===== src/rtl/multicycle_alu.sv =====
// EX-stage ALU: single-cycle logic/arith/compare, iterative mult/div.
// start/busy/done handshake lets the controller stall during long ops.
module multicycle_alu #(
  parameter int WIDTH = 32
) (
  input  logic             clk,
  input  logic             rst_n,
  input  logic             start,
  input  logic [3:0]       ALU_Control,
  input  logic [WIDTH-1:0] a,
  input  logic [WIDTH-1:0] b,
  output logic [WIDTH-1:0] result,
  output logic [WIDTH-1:0] hi,
  output logic             zero,
  output logic             busy,
  output logic             done,
  output logic             err
);

  localparam int CW = $clog2(WIDTH + 1);

  localparam logic [1:0] S_IDLE = 2'd0;
  localparam logic [1:0] S_MUL  = 2'd1;
  localparam logic [1:0] S_DIV  = 2'd2;
  localparam logic [1:0] S_DONE = 2'd3;

  localparam logic [3:0] OP_DIV = 4'h0;
  localparam logic [3:0] OP_MUL = 4'h1;
  localparam logic [3:0] OP_SUB = 4'h2;
  localparam logic [3:0] OP_ADD = 4'h3;
  localparam logic [3:0] OP_OR  = 4'h4;
  localparam logic [3:0] OP_AND = 4'h5;
  localparam logic [3:0] OP_LT  = 4'h6;
  localparam logic [3:0] OP_LE  = 4'h7;
  localparam logic [3:0] OP_GT  = 4'h8;
  localparam logic [3:0] OP_GE  = 4'h9;
  localparam logic [3:0] OP_EQ  = 4'ha;
  localparam logic [3:0] OP_NE  = 4'hb;

  logic [1:0]       state;
  logic [CW-1:0]    cnt;
  logic [WIDTH-1:0] op_d;
  logic [WIDTH-1:0] acc;
  logic [WIDTH-1:0] mq;
  logic             div0;

  logic [WIDTH-1:0] sc_res;
  logic             sc_err;
  logic             cmp;

  logic [WIDTH:0]   mul_sum;
  logic [WIDTH-1:0] mul_acc_n;
  logic [WIDTH-1:0] mul_mq_n;

  logic [WIDTH:0]   div_sh;
  logic [WIDTH+1:0] div_tr;
  logic             div_ok;
  logic [WIDTH-1:0] div_acc_n;
  logic [WIDTH-1:0] div_mq_n;

  logic last;

  assign busy = (state == S_MUL) || (state == S_DIV);
  assign done = (state == S_DONE);
  assign last = (cnt == CW'(1));

  always_comb begin
    sc_res = '0;
    sc_err = 1'b0;
    cmp    = 1'b0;
    unique case (1'b1)
      (ALU_Control == OP_DIV),
      (ALU_Control == OP_MUL): sc_res = '0;
      (ALU_Control == OP_SUB): sc_res = a - b;
      (ALU_Control == OP_ADD): sc_res = a + b;
      (ALU_Control == OP_OR):  sc_res = a | b;
      (ALU_Control == OP_AND): sc_res = a & b;
      (ALU_Control == OP_LT):  cmp = $signed(a) <  $signed(b);
      (ALU_Control == OP_LE):  cmp = $signed(a) <= $signed(b);
      (ALU_Control == OP_GT):  cmp = $signed(a) >  $signed(b);
      (ALU_Control == OP_GE):  cmp = $signed(a) >= $signed(b);
      (ALU_Control == OP_EQ):  cmp = (a == b);
      (ALU_Control == OP_NE):  cmp = (a != b);
      default:                 sc_err = 1'b1;
    endcase
    if (cmp) sc_res = {{(WIDTH-1){1'b0}}, 1'b1};
  end

  // Shift-add: acc holds the running high word, mq the multiplier
  // being shifted out while product low bits shift in from the top.
  always_comb begin
    mul_sum   = {1'b0, acc} + (mq[0] ? {1'b0, op_d} : '0);
    mul_acc_n = mul_sum[WIDTH:1];
    mul_mq_n  = {mul_sum[0], mq[WIDTH-1:1]};
  end

  // Restoring divide; the extra guard bit keeps the borrow honest
  // when a zero divisor lets the partial remainder fill all WIDTH bits.
  always_comb begin
    div_sh    = {acc, mq[WIDTH-1]};
    div_tr    = {1'b0, div_sh} - {2'b00, op_d};
    div_ok    = ~div_tr[WIDTH+1];
    div_acc_n = div_ok ? div_tr[WIDTH-1:0] : div_sh[WIDTH-1:0];
    div_mq_n  = {mq[WIDTH-2:0], div_ok};
  end

  always_ff @(posedge clk) begin
    if (!rst_n) begin
      state  <= S_IDLE;
      cnt    <= '0;
      op_d   <= '0;
      acc    <= '0;
      mq     <= '0;
      div0   <= 1'b0;
      result <= '0;
      hi     <= '0;
      zero   <= 1'b0;
      err    <= 1'b0;
    end else begin
      unique case (state)
        S_IDLE: begin
          if (start) begin
            if (ALU_Control == OP_MUL) begin
              op_d  <= a;
              mq    <= b;
              acc   <= '0;
              cnt   <= CW'(WIDTH);
              state <= S_MUL;
            end else if (ALU_Control == OP_DIV) begin
              op_d  <= b;
              mq    <= a;
              acc   <= '0;
              div0  <= (b == '0);
              cnt   <= CW'(WIDTH);
              state <= S_DIV;
            end else begin
              result <= sc_res;
              hi     <= '0;
              zero   <= (sc_res == '0);
              err    <= sc_err;
              state  <= S_DONE;
            end
          end
        end
        S_MUL: begin
          acc <= mul_acc_n;
          mq  <= mul_mq_n;
          cnt <= cnt - CW'(1);
          if (last) begin
            result <= mul_mq_n;
            hi     <= mul_acc_n;
            zero   <= (mul_mq_n == '0);
            err    <= 1'b0;
            state  <= S_DONE;
          end
        end
        S_DIV: begin
          acc <= div_acc_n;
          mq  <= div_mq_n;
          cnt <= cnt - CW'(1);
          if (last) begin
            result <= div_mq_n;
            hi     <= div_acc_n;
            zero   <= (div_mq_n == '0);
            err    <= div0;
            state  <= S_DONE;
          end
        end
        S_DONE: state <= S_IDLE;
      endcase
    end
  end

endmodule

===== config.mk =====
export PLATFORM = asap7
export DESIGN_NAME = multicycle_alu
export DESIGN_NICKNAME = d
export VERILOG_FILES = /design/src/rtl/multicycle_alu.sv
export SDC_FILE = /design/constraint.sdc
export NUM_CORES = 1
export LEC_CHECK = 0
export BUFFER_PORTS_ARGS = -buffer_cell BUFx2_ASAP7_75t_R
export CORE_ASPECT_RATIO = 1.25
export CORE_UTILIZATION = 45
export CORNER = BC
export CTS_CLUSTER_SIZE = 25
export DETAILED_ROUTE_END_ITERATION = 8
export PLACE_DENSITY = 0.61
export SYNTH_ARGS = -nofsm -noshare
export SYNTH_HDL_FRONTEND = slang
export SYNTH_SLANG_ARGS = --single-unit

===== constraint.sdc =====
# times in ps, capacitances in fF
create_clock -name clk -period 690 [get_ports clk]
set_clock_uncertainty 20 [all_clocks]
set_input_delay 138 -clock clk [delete_from_list [all_inputs] [get_ports clk]]
set_output_delay 138 -clock clk [all_outputs]
set_load 0.5 [all_outputs]

== Yosys cells after proc, flatten, opt, wreduce, memory -nomap -nowiden ==
Index checks and enable logic that the tools add are counted.

* Flip-flop bits (word level): 171
* Output and inout bits: 68

* Equality and inequality tests: 24
* Reduce and logical (&&, ||, !) cells: 18
* Order comparisons: 4
* Bitwise operators: 4
* Mux-type cells: 49
* Add/sub/neg operators: 5

{| class="wikitable"
|+ Operators with widths
! operator !! count
|-
| two-way mux 32 bit || 21
|-
| case mux 32 bit (3 select lines) || 4
|-
| logical NOT 32 bit || 4
|-
| case mux 32 bit (4 select lines) || 1
|-
| subtractor 33 x 32 -> 34 bit || 1
|-
| adder 32 x 32 -> 33 bit || 1
|-
| adder 32 bit || 1
|-
| bitwise AND 32 bit || 1
|-
| equality test 32 bit || 1
|-
| >= comparator 32 bit || 1
|-
| > comparator 32 bit || 1
|-
| <= comparator 32 bit || 1
|-
| less-than comparator 32 bit || 1
|-
| inequality test 32 bit || 1
|-
| bitwise OR 32 bit || 1
|-
| subtractor 32 bit || 1
|-
| two-way mux 6 bit || 3
|-
| equality test 4 x 3 -> 1 bit, second input constant || 4
|-
| equality test 4 bit, second input constant || 4
|-
| two-way mux 1 bit || 12
|-
| case mux 6 bit (2 select lines) || 1
|-
| OR reduction 12 bit || 1
|-
| inequality test 2 bit, second input constant || 5
|-
| AND reduction 3 bit || 3
|-
| other kinds (22) || 29
|}

== Logic depth before layout (Yosys ltp) ==
Gate-level depths: netlist (run 1).

* Depth after elaboration: 8
* Gate-level depth with buffers: 23
* Depth with buffers taken out: 22

== Worst setup path after synthesis (run 1) ==
Ideal clock, no wire load.

* Path type: input to register
* Start point: input port a[2]
* End point: register zero
* Setup slack: 50.7 ps
* Data arrival time: 604.0 ps
* Required time: 654.7 ps
* Path buffers: 1
* Library setup time: 15.3 ps
* Stages: 23
* Cells stage by stage: BUFx3 INVx1 OA21x2 AOI221x1 AO221x1 AO21x1 AO31x2 AO21x1 AO21x1 AND4x1 NOR2x1 FAx1 NAND2x1 OA211x2 OA21x2 AOI21x1 OA211x2 AND5x2 AND4x1 AND5x1 AND5x1 AND5x1 AO32x2

* Cells in the longest elaborated chain, start to end: 8
* Elaborated cells on any way between the ends: 18
* Those cells by class: add/sub: 2; order compare: 4; eq/ne: 2; mux: 7; bitwise: 2; reduce/logical: 1

{| class="wikitable"
|+ RTL lines
! what !! RTL line !! text
|-
| start: declaration || 10 || <nowiki>input logic [WIDTH-1:0] a,</nowiki>
|-
| adder 32 bit, or another cell as far along || 75 || <nowiki>(ALU_Control == OP_ADD): sc_res = a + b;</nowiki>
|-
| case mux 32 bit (4 select lines) / case mux 1 bit (6 select lines) (equally long branches) || 71 || <nowiki>unique case (1'b1)</nowiki>
|-
| two-way mux 32 bit * || 86 || <nowiki>if (cmp) sc_res = {{(WIDTH-1){1'b0}}, 1'b1};</nowiki>
|-
| logical NOT 32 bit * || 139 || <nowiki>zero <= (sc_res == '0);</nowiki>
|-
| two-way mux 1 bit * || 129 || <nowiki>end else if (ALU_Control == OP_DIV) begin</nowiki>
|-
| two-way mux 1 bit * || 123 || <nowiki>if (ALU_Control == OP_MUL) begin</nowiki>
|-
| two-way mux 1 bit * || 122 || <nowiki>if (start) begin</nowiki>
|-
| case mux 1 bit (3 select lines) * || 120 || <nowiki>unique case (state)</nowiki>
|-
| end signal: assignment || 139 ||
|-
| end signal: assignment || 152 || <nowiki>zero <= (mul_mq_n == '0);</nowiki>
|-
| end signal: assignment || 164 || <nowiki>zero <= (div_mq_n == '0);</nowiki>
|-
| end: declaration || 14 || <nowiki>output logic zero,</nowiki>
|}

Every way passes the cells marked *; elsewhere a longest branch is shown, timed or not. The select of a mux whose other input is x is not followed.
A chain may end at the register's enable or synchronous reset.

== Worst setup path in the final report (run 1) ==
* Start point: input port a[0]
* End point: register zero

Same word-level chain as after synthesis.

==> results of run 1 <==
per-layer routing:
layer  GRT usage  vias up
M4        0.0235      173
M7             0        -
M1             -     8909
M5        0.0302        0
M6             0        0
M2         0.284    13400
M3         0.282     1498
power groups by stage:
stage / combinational (mW) / sequential, mW / clock, mW
2_1_floorplan: 1.84 / 0.699 / 0
3_3_place_gp: 2.04 / 0.755 / 0
3_5_place_dp: 2.04 / 0.755 / 0
4_1_cts: 2.05 / 0.744 / 0.491
5_1_grt: 2.13 / 0.753 / 0.502
6_report: 2.06 / 0.744 / 0.487
worst max-delay path by stage:
| stage | from | end | slack, ps | cells past startpoint |
|---|---|---|---|---|
| after CTS | a[0] | zero | 85 | 23 |
| final | a[0] | zero | 76 | 23 |
| after detailed placement | a[0] | zero | 18 | 23 |
| after floorplan | a[2] | zero | 51 | 23 |
| after global placement | a[0] | zero | 24 | 23 |
| after global routing | a[0] | zero | 71 | 23 |
kinds of logic (layout without fill, tap and decap cells):
family          after synthesis  count (layout)  synth area share
simple gates                743             743             0.232
buf+inv                     443             417            0.0918
fa+ha+maj                   107             107            0.0500
flops                       171             171             0.171
compound gates              884             884             0.352
xor+xnor                    186             186             0.102
synthesized netlist by cell type, drive strengths merged, types with 27 or more instances:
| library cell | n | area (sq um) |
|---|---|---|
| AND2 | 235 | 20.6 |
| OR3 | 94 | 8.22 |
| AOI211 | 47 | 8.22 |
| AO21 | 243 | 21.3 |
| INV | 218 | 9.55 |
| OA21 | 211 | 21.5 |
| OR2 | 56 | 4.90 |
| AO221 | 35 | 5.10 |
| NAND2 | 109 | 9.54 |
| AOI21 | 30 | 3.50 |
| OA211 | 128 | 14.9 |
| MAJ | 100 | 13.1 |
| OAI21 | 41 | 4.78 |
| AND4 | 53 | 5.41 |
| DFFHQN | 171 | 49.9 |
| AO32 | 27 | 3.16 |
| BUF | 225 | 17.2 |
| XOR2 | 50 | 8.02 |
| AND3 | 68 | 5.95 |
| NOR2 | 69 | 6.04 |
| XNOR2 | 136 | 21.8 |
cell type report:
| cell class | instances | share of cell area |
|---|---|---|
| timing repair buffer | 167 | 0.0419 |
| clock buffer | 23 | 0.0229 |
| multi-input combinational | 1920 | 0.711 |
| sequential | 171 | 0.165 |
| tap | 210 | 0.0203 |
| clock inverter | 9 | 0.00671 |
| inverter | 218 | 0.0316 |
stage by stage:
stage / area, sq um / power, mW / setup WS, ps
6_report: 302 / 3.29 / 75.8
5_1_grt: 302 / 3.38 / 71.2
4_1_cts: 302 / 3.28 / 84.6
3_5_place_dp: 293 / 2.80 / 18.4
3_3_place_gp: 293 / 2.79 / 24.4
2_1_floorplan: 291 / 2.54 / 50.7
flip-flops by register name, indices dropped and copies added, names as in the netlist:
name / cells
zero: 1
acc: 32
state: 2
op_d: 32
mq: 32
hi: 32
cnt: 6
err: 1
div0: 1
result: 32
==> flow_summary.yaml, run 1 <==
layout:
  multi_input_area_sq_um: 215
  nFillCells: 3394
  final_common_cell: "AO21x1"
  drive_gt1_frac: 0.468
  fin_util: 0.469
  insertedDiodeCount: 0
  fin_cells: 2718
  seqCellArea_sq_um: 49.9
  fin_nets: 2573
  area_delta_synth_final_pct: 3.65
  layout_common_cells: "243 x AO21x1, 235 x AND2x2, 217 x INVx1, 211 x OA21x2, 170 x DFFHQNx1"
cts:
  cts_tree: "built"
  post_cts_resized: 0
  cts_sinks: 171
  ctsHtreeMaxLevel: 4
  cts.clk_slew.worst_paths_ps: 12
  cts_setup_buffers: 0
  cts-root-buf: "BUFx8"
  clk_latency_ps: 64
  clock_path_buffers: 2
  ctsHoldBuffers: 0
  cts_buffers: 17
pwr:
  sw_frac_of_total: 0.400
  p_leak_nw: 206
  internal_power_mw: 1.97
  power_density_nw_per_um2: 10900
  combPwrFrac: 0.625
  ir_drop_mv: 4.07
  pwr-share-seq: 0.226
  switching_power_mw: 1.31
  p_clk_frac: 0.148
drt:
  wl_m2_um: 2950
  drt_iter0_drc: 531
  top_layer: "M5"
  vias: 23900
  viasPerCell: 8.81
  wire_per_inst_um: 3.06
  dr_wl_m3_um: 4320
  drc_errors: 0
  postRouteWirelength_um: 8320
  firstDrtPassIters: 4
  m4_length_um: 774
  ant_nets: 0
setup_path:
  crit_path_max_incr_delay_ps: 31
  rr_startpoint: "op_d[0]"
  crit_arrival_ps: 642
  r2r-end: "zero"
  critPathCaptureType: "flip-flop"
  r2r_setup_slack_ps: 157
  worstSetupPathType: "input port to flip-flop"
  critPathTopFamily: "compound AO/OA/AOI/OAI gates"
  cp.required_ps: 718
  cp_cell_sequence: "BUFx2 > INVx1 > AO21x1 > AOI221x1 > AO221x1 > AO21x1 > AO31x2 > AO21x1 > AO21x1 > AND4x1 > NOR2x1 > FAx1 > NAND2x1 > OA211x2 > OA21x2 > AOI21x1 > OA211x2 > AND5x2 > AND4x1 > AND5x1 > AND5x1 > AND5x1 > AO32x2"
  r2r_cells: 16
  critPathMaxFanout: 6
  crit_slowest_cell: "AO221x1"
  path_common_cell: "AO21x1"
  cp-start-kind: "input port"
  critPathBufInv: 2
timing:
  finalHoldViolations: 0
  rsz0062_at_grt: "no"
  final-max-slew-violation-count: 0
  max_freq_mhz: 1630
  maxSlewHeadroom: 0.243
  period_share: 0.890
  tns_ps: 0
  fin_crit_ps: 614
  whs_ps: 20.7
  worst_pin_slew_ps: 242
  setup_viol_count_final: 0
place:
  dp_cells: 2686
  routabilityCongestion: 0.678
  port-buffer-count: 138
  dp_hpwl_um: 6440
job:
  max_cap_violations: 0
synth:
  ys_async_sr_fraction: 0
  syn-num-nets: 2612
  yosysSeqAreaShare: 0.171
  netlist_area_sq_um: 291
  yosysWarnings: 1
  synthCells: 2534
  ys.flop_type: "DFFHQNx1"
  syn_avg_cell_area_sq_um: 0.115
  ys_types: 47
  synth.ff_latch_count: 171
global_route:
  grt_max_degree: 67
  grt_pass1_vias: 21000
  grt_pass1_wl_um: 12100
  grt_overflow: 0
  grt.total_usage: 0.129
hold_path:
  hp-class: "flip-flop to flip-flop"
  worstHoldStart: "result[27]"
  hold_end: "result[27]"
  hold_path_depth: 1
floorplan:
  coreArea_sq_um: 643
  start_util: 0.453
  die_y_um: 30.4
  die_x_um: 24.8
  dieArea_sq_um: 754
  num_io_pins: 139
  row_count: 105
outcome:
  status: "finished, final reports clean"
(Power assumes the default switching activity.)
==> run 2: changes to the inputs <==
--- a/config.mk
+++ b/config.mk
@@ -11,7 +11,7 @@
 export CORNER = BC
 export CTS_CLUSTER_SIZE = 25
 export DETAILED_ROUTE_END_ITERATION = 8
-export PLACE_DENSITY = 0.61
+export PLACE_DENSITY = 0.72
 export SYNTH_ARGS = -nofsm -noshare
 export SYNTH_HDL_FRONTEND = slang
 export SYNTH_SLANG_ARGS = --single-unit
==> constraint.sdc (replaced) <==
# times in ps, capacitances in fF
create_clock -name clk -period 610 [get_ports clk]
set_clock_uncertainty 20 [all_clocks]
set_input_delay 122 -clock clk [delete_from_list [all_inputs] [get_ports clk]]
set_output_delay 122 -clock clk [all_outputs]
set_load 0.5 [all_outputs]
==> run 2 against run 1 <==
- flip-flop and latch count did not move
- power rose by 12%
- first-iteration DRC count rose by 21%
- non-clock buffer count rose by 101
- register-to-register slack got worse by 48 ps
- die area did not move
- final area rose by 2.5%
- largest cell class unchanged
- highest routed layer is now M6
==> flow_summary.yaml, run 2 (synthesis results as in run 1) <==
floorplan:
  num_io_pins: 139
  dieArea_sq_um: 754
  die_x_um: 24.8
  row_count: 105
  coreArea_sq_um: 643
  die_y_um: 30.4
  start_util: 0.453
drt:
  viasPerCell: 8.68
  postRouteWirelength_um: 8080
  drc_errors: 0
  drt_iter0_drc: 644
  ant_nets: 0
  wire_per_inst_um: 2.87
  vias: 24500
  firstDrtPassIters: 5
timing:
  whs_ps: 21.3
  fin_crit_ps: 571
  rsz0062_at_grt: "no"
  maxSlewHeadroom: 0.182
  worst_pin_slew_ps: 262
  period_share: 0.936
  finalHoldViolations: 0
  fin_ws_ps: 39.1
  max_freq_mhz: 1750
  final-max-slew-violation-count: 0
  setup_viol_count_final: 0
pwr:
  switching_power_mw: 1.47
  pwr-share-seq: 0.229
  power_density_nw_per_um2: 11900
  internal_power_mw: 2.22
  p_clk_frac: 0.136
  p_leak_nw: 213
  sw_frac_of_total: 0.399
  ir_drop_mv: 4.65
  total_power_mw: 3.70
  combPwrFrac: 0.635
setup_path:
  cp_cell_sequence: "BUFx2 > INVx1 > AO21x1 > AOI221x1 > AO221x1 > AO21x2 > AO31x2 > AO21x2 > AO21x1 > AND4x1 > NOR2x1 > FAx1 > NAND2x1 > OA211x2 > OA21x2 > AOI21x1 > OA211x2 > AND5x2 > AND4x1 > AND5x1 > AND5x1 > AND5x1 > AO32x2"
  cp-startpoint: "a[0]"
  crit_path_max_incr_delay_ps: 31
  critPathMaxFanout: 3
  rr_startpoint: "op_d[0]"
  critPathCaptureType: "flip-flop"
  path_common_cell: "AND5x1"
  critPathTopFamily: "compound AO/OA/AOI/OAI gates"
  cp.required_ps: 640
  cp-start-kind: "input port"
  crit_arrival_ps: 601
  critPathBufInv: 2
  crit_slowest_cell: "AO221x1"
  worstSetupPathType: "input port to flip-flop"
hold_path:
  hp-class: "flip-flop to flip-flop"
  worstHoldStart: "result[22]"
place:
  preCtsSetupSlack_ps: -19.3
  routabilityCongestion: 0.648
  dpl_cell_area_sq_um: 302
  port-buffer-count: 138
  dp_hpwl_um: 6330
layout:
  area_delta_synth_final_pct: 6.23
  fin_nets: 2674
  insertedDiodeCount: 0
  layout_common_cells: "241 x AO21x1, 233 x AND2x2, 212 x INVx1, 211 x OA21x2, 170 x DFFHQNx1"
  design_area_sq_um: 309
  final_common_cell: "AO21x1"
  drive_gt1_frac: 0.491
cts:
  cts-root-buf: "BUFx8"
  cts_setup_buffers: 0
  clock_path_buffers: 2
  ctsHtreeMaxLevel: 4
  cts_tree: "built"
  cts_buffers: 17
  cts_sinks: 171
  ctsHoldBuffers: 0
  post_cts_resized: 0
  cts.clk_slew.worst_paths_ps: 11
  clk_latency_ps: 63
global_route:
  grt.total_usage: 0.126
  grt_overflow: 0
  grt_pass1_vias: 22100
  grt_max_degree: 74
  grt_pass1_wl_um: 12100
job:
  max_cap_violations: 0
outcome:
  status: "finished, final reports clean"
[run 2: cell types whose count changed in the layout (fill, tap and decap cells not counted), sizes merged]
cell	previous run	this run
CKINVDC	5	1
BUF	190	293
INV	222	223
[run 2: final timing paths]
check	cells past startpoint	to	slack, ps
max	23	zero	39
max reg2reg	16	zero	109
min reg2reg	1	result[22]	21
min	1	result[22]	21
[run 2: routing by layer]
layer	global-route usage	vias up	wire, um
M1	-	9109	-
M6	0	0	2
M3	0.274	1784	4150
M7	0	-	0
M5	0.0450	2	402
M2	0.267	13300	2620
M4	0.0232	249	896
[run 2: area by class of cell]
cell class                 instances  area, sq um
multi-input combinational       1920          215
timing repair buffer             268         21.6
clock buffer                      25         6.55
tap                              210         6.12
fill                            3240          334
sequential                       171         49.9
clock inverter                     6        0.816
inverter                         218         9.62
[run 2: power by group through the flow]
stage,logic (mW),clock network (mW),registers [mW]
after floorplan,2.08,0,0.790
after global placement,2.31,0,0.855
after detailed placement,2.32,0,0.856
after CTS,2.33,0.506,0.845
after global routing,2.43,0.517,0.855
final,2.35,0.504,0.846
[run 2: stage by stage]
stage / setup TNS (ps) / utilization / instances
after floorplan: 0 / - / 2534
after global placement: -16.8 / 0.470 / 2787
after detailed placement: -19.3 / 0.470 / 2787
after CTS: 0 / 0.481 / 2818
after global routing: 0 / 0.481 / 2818
final: 0 / 0.481 / 2818
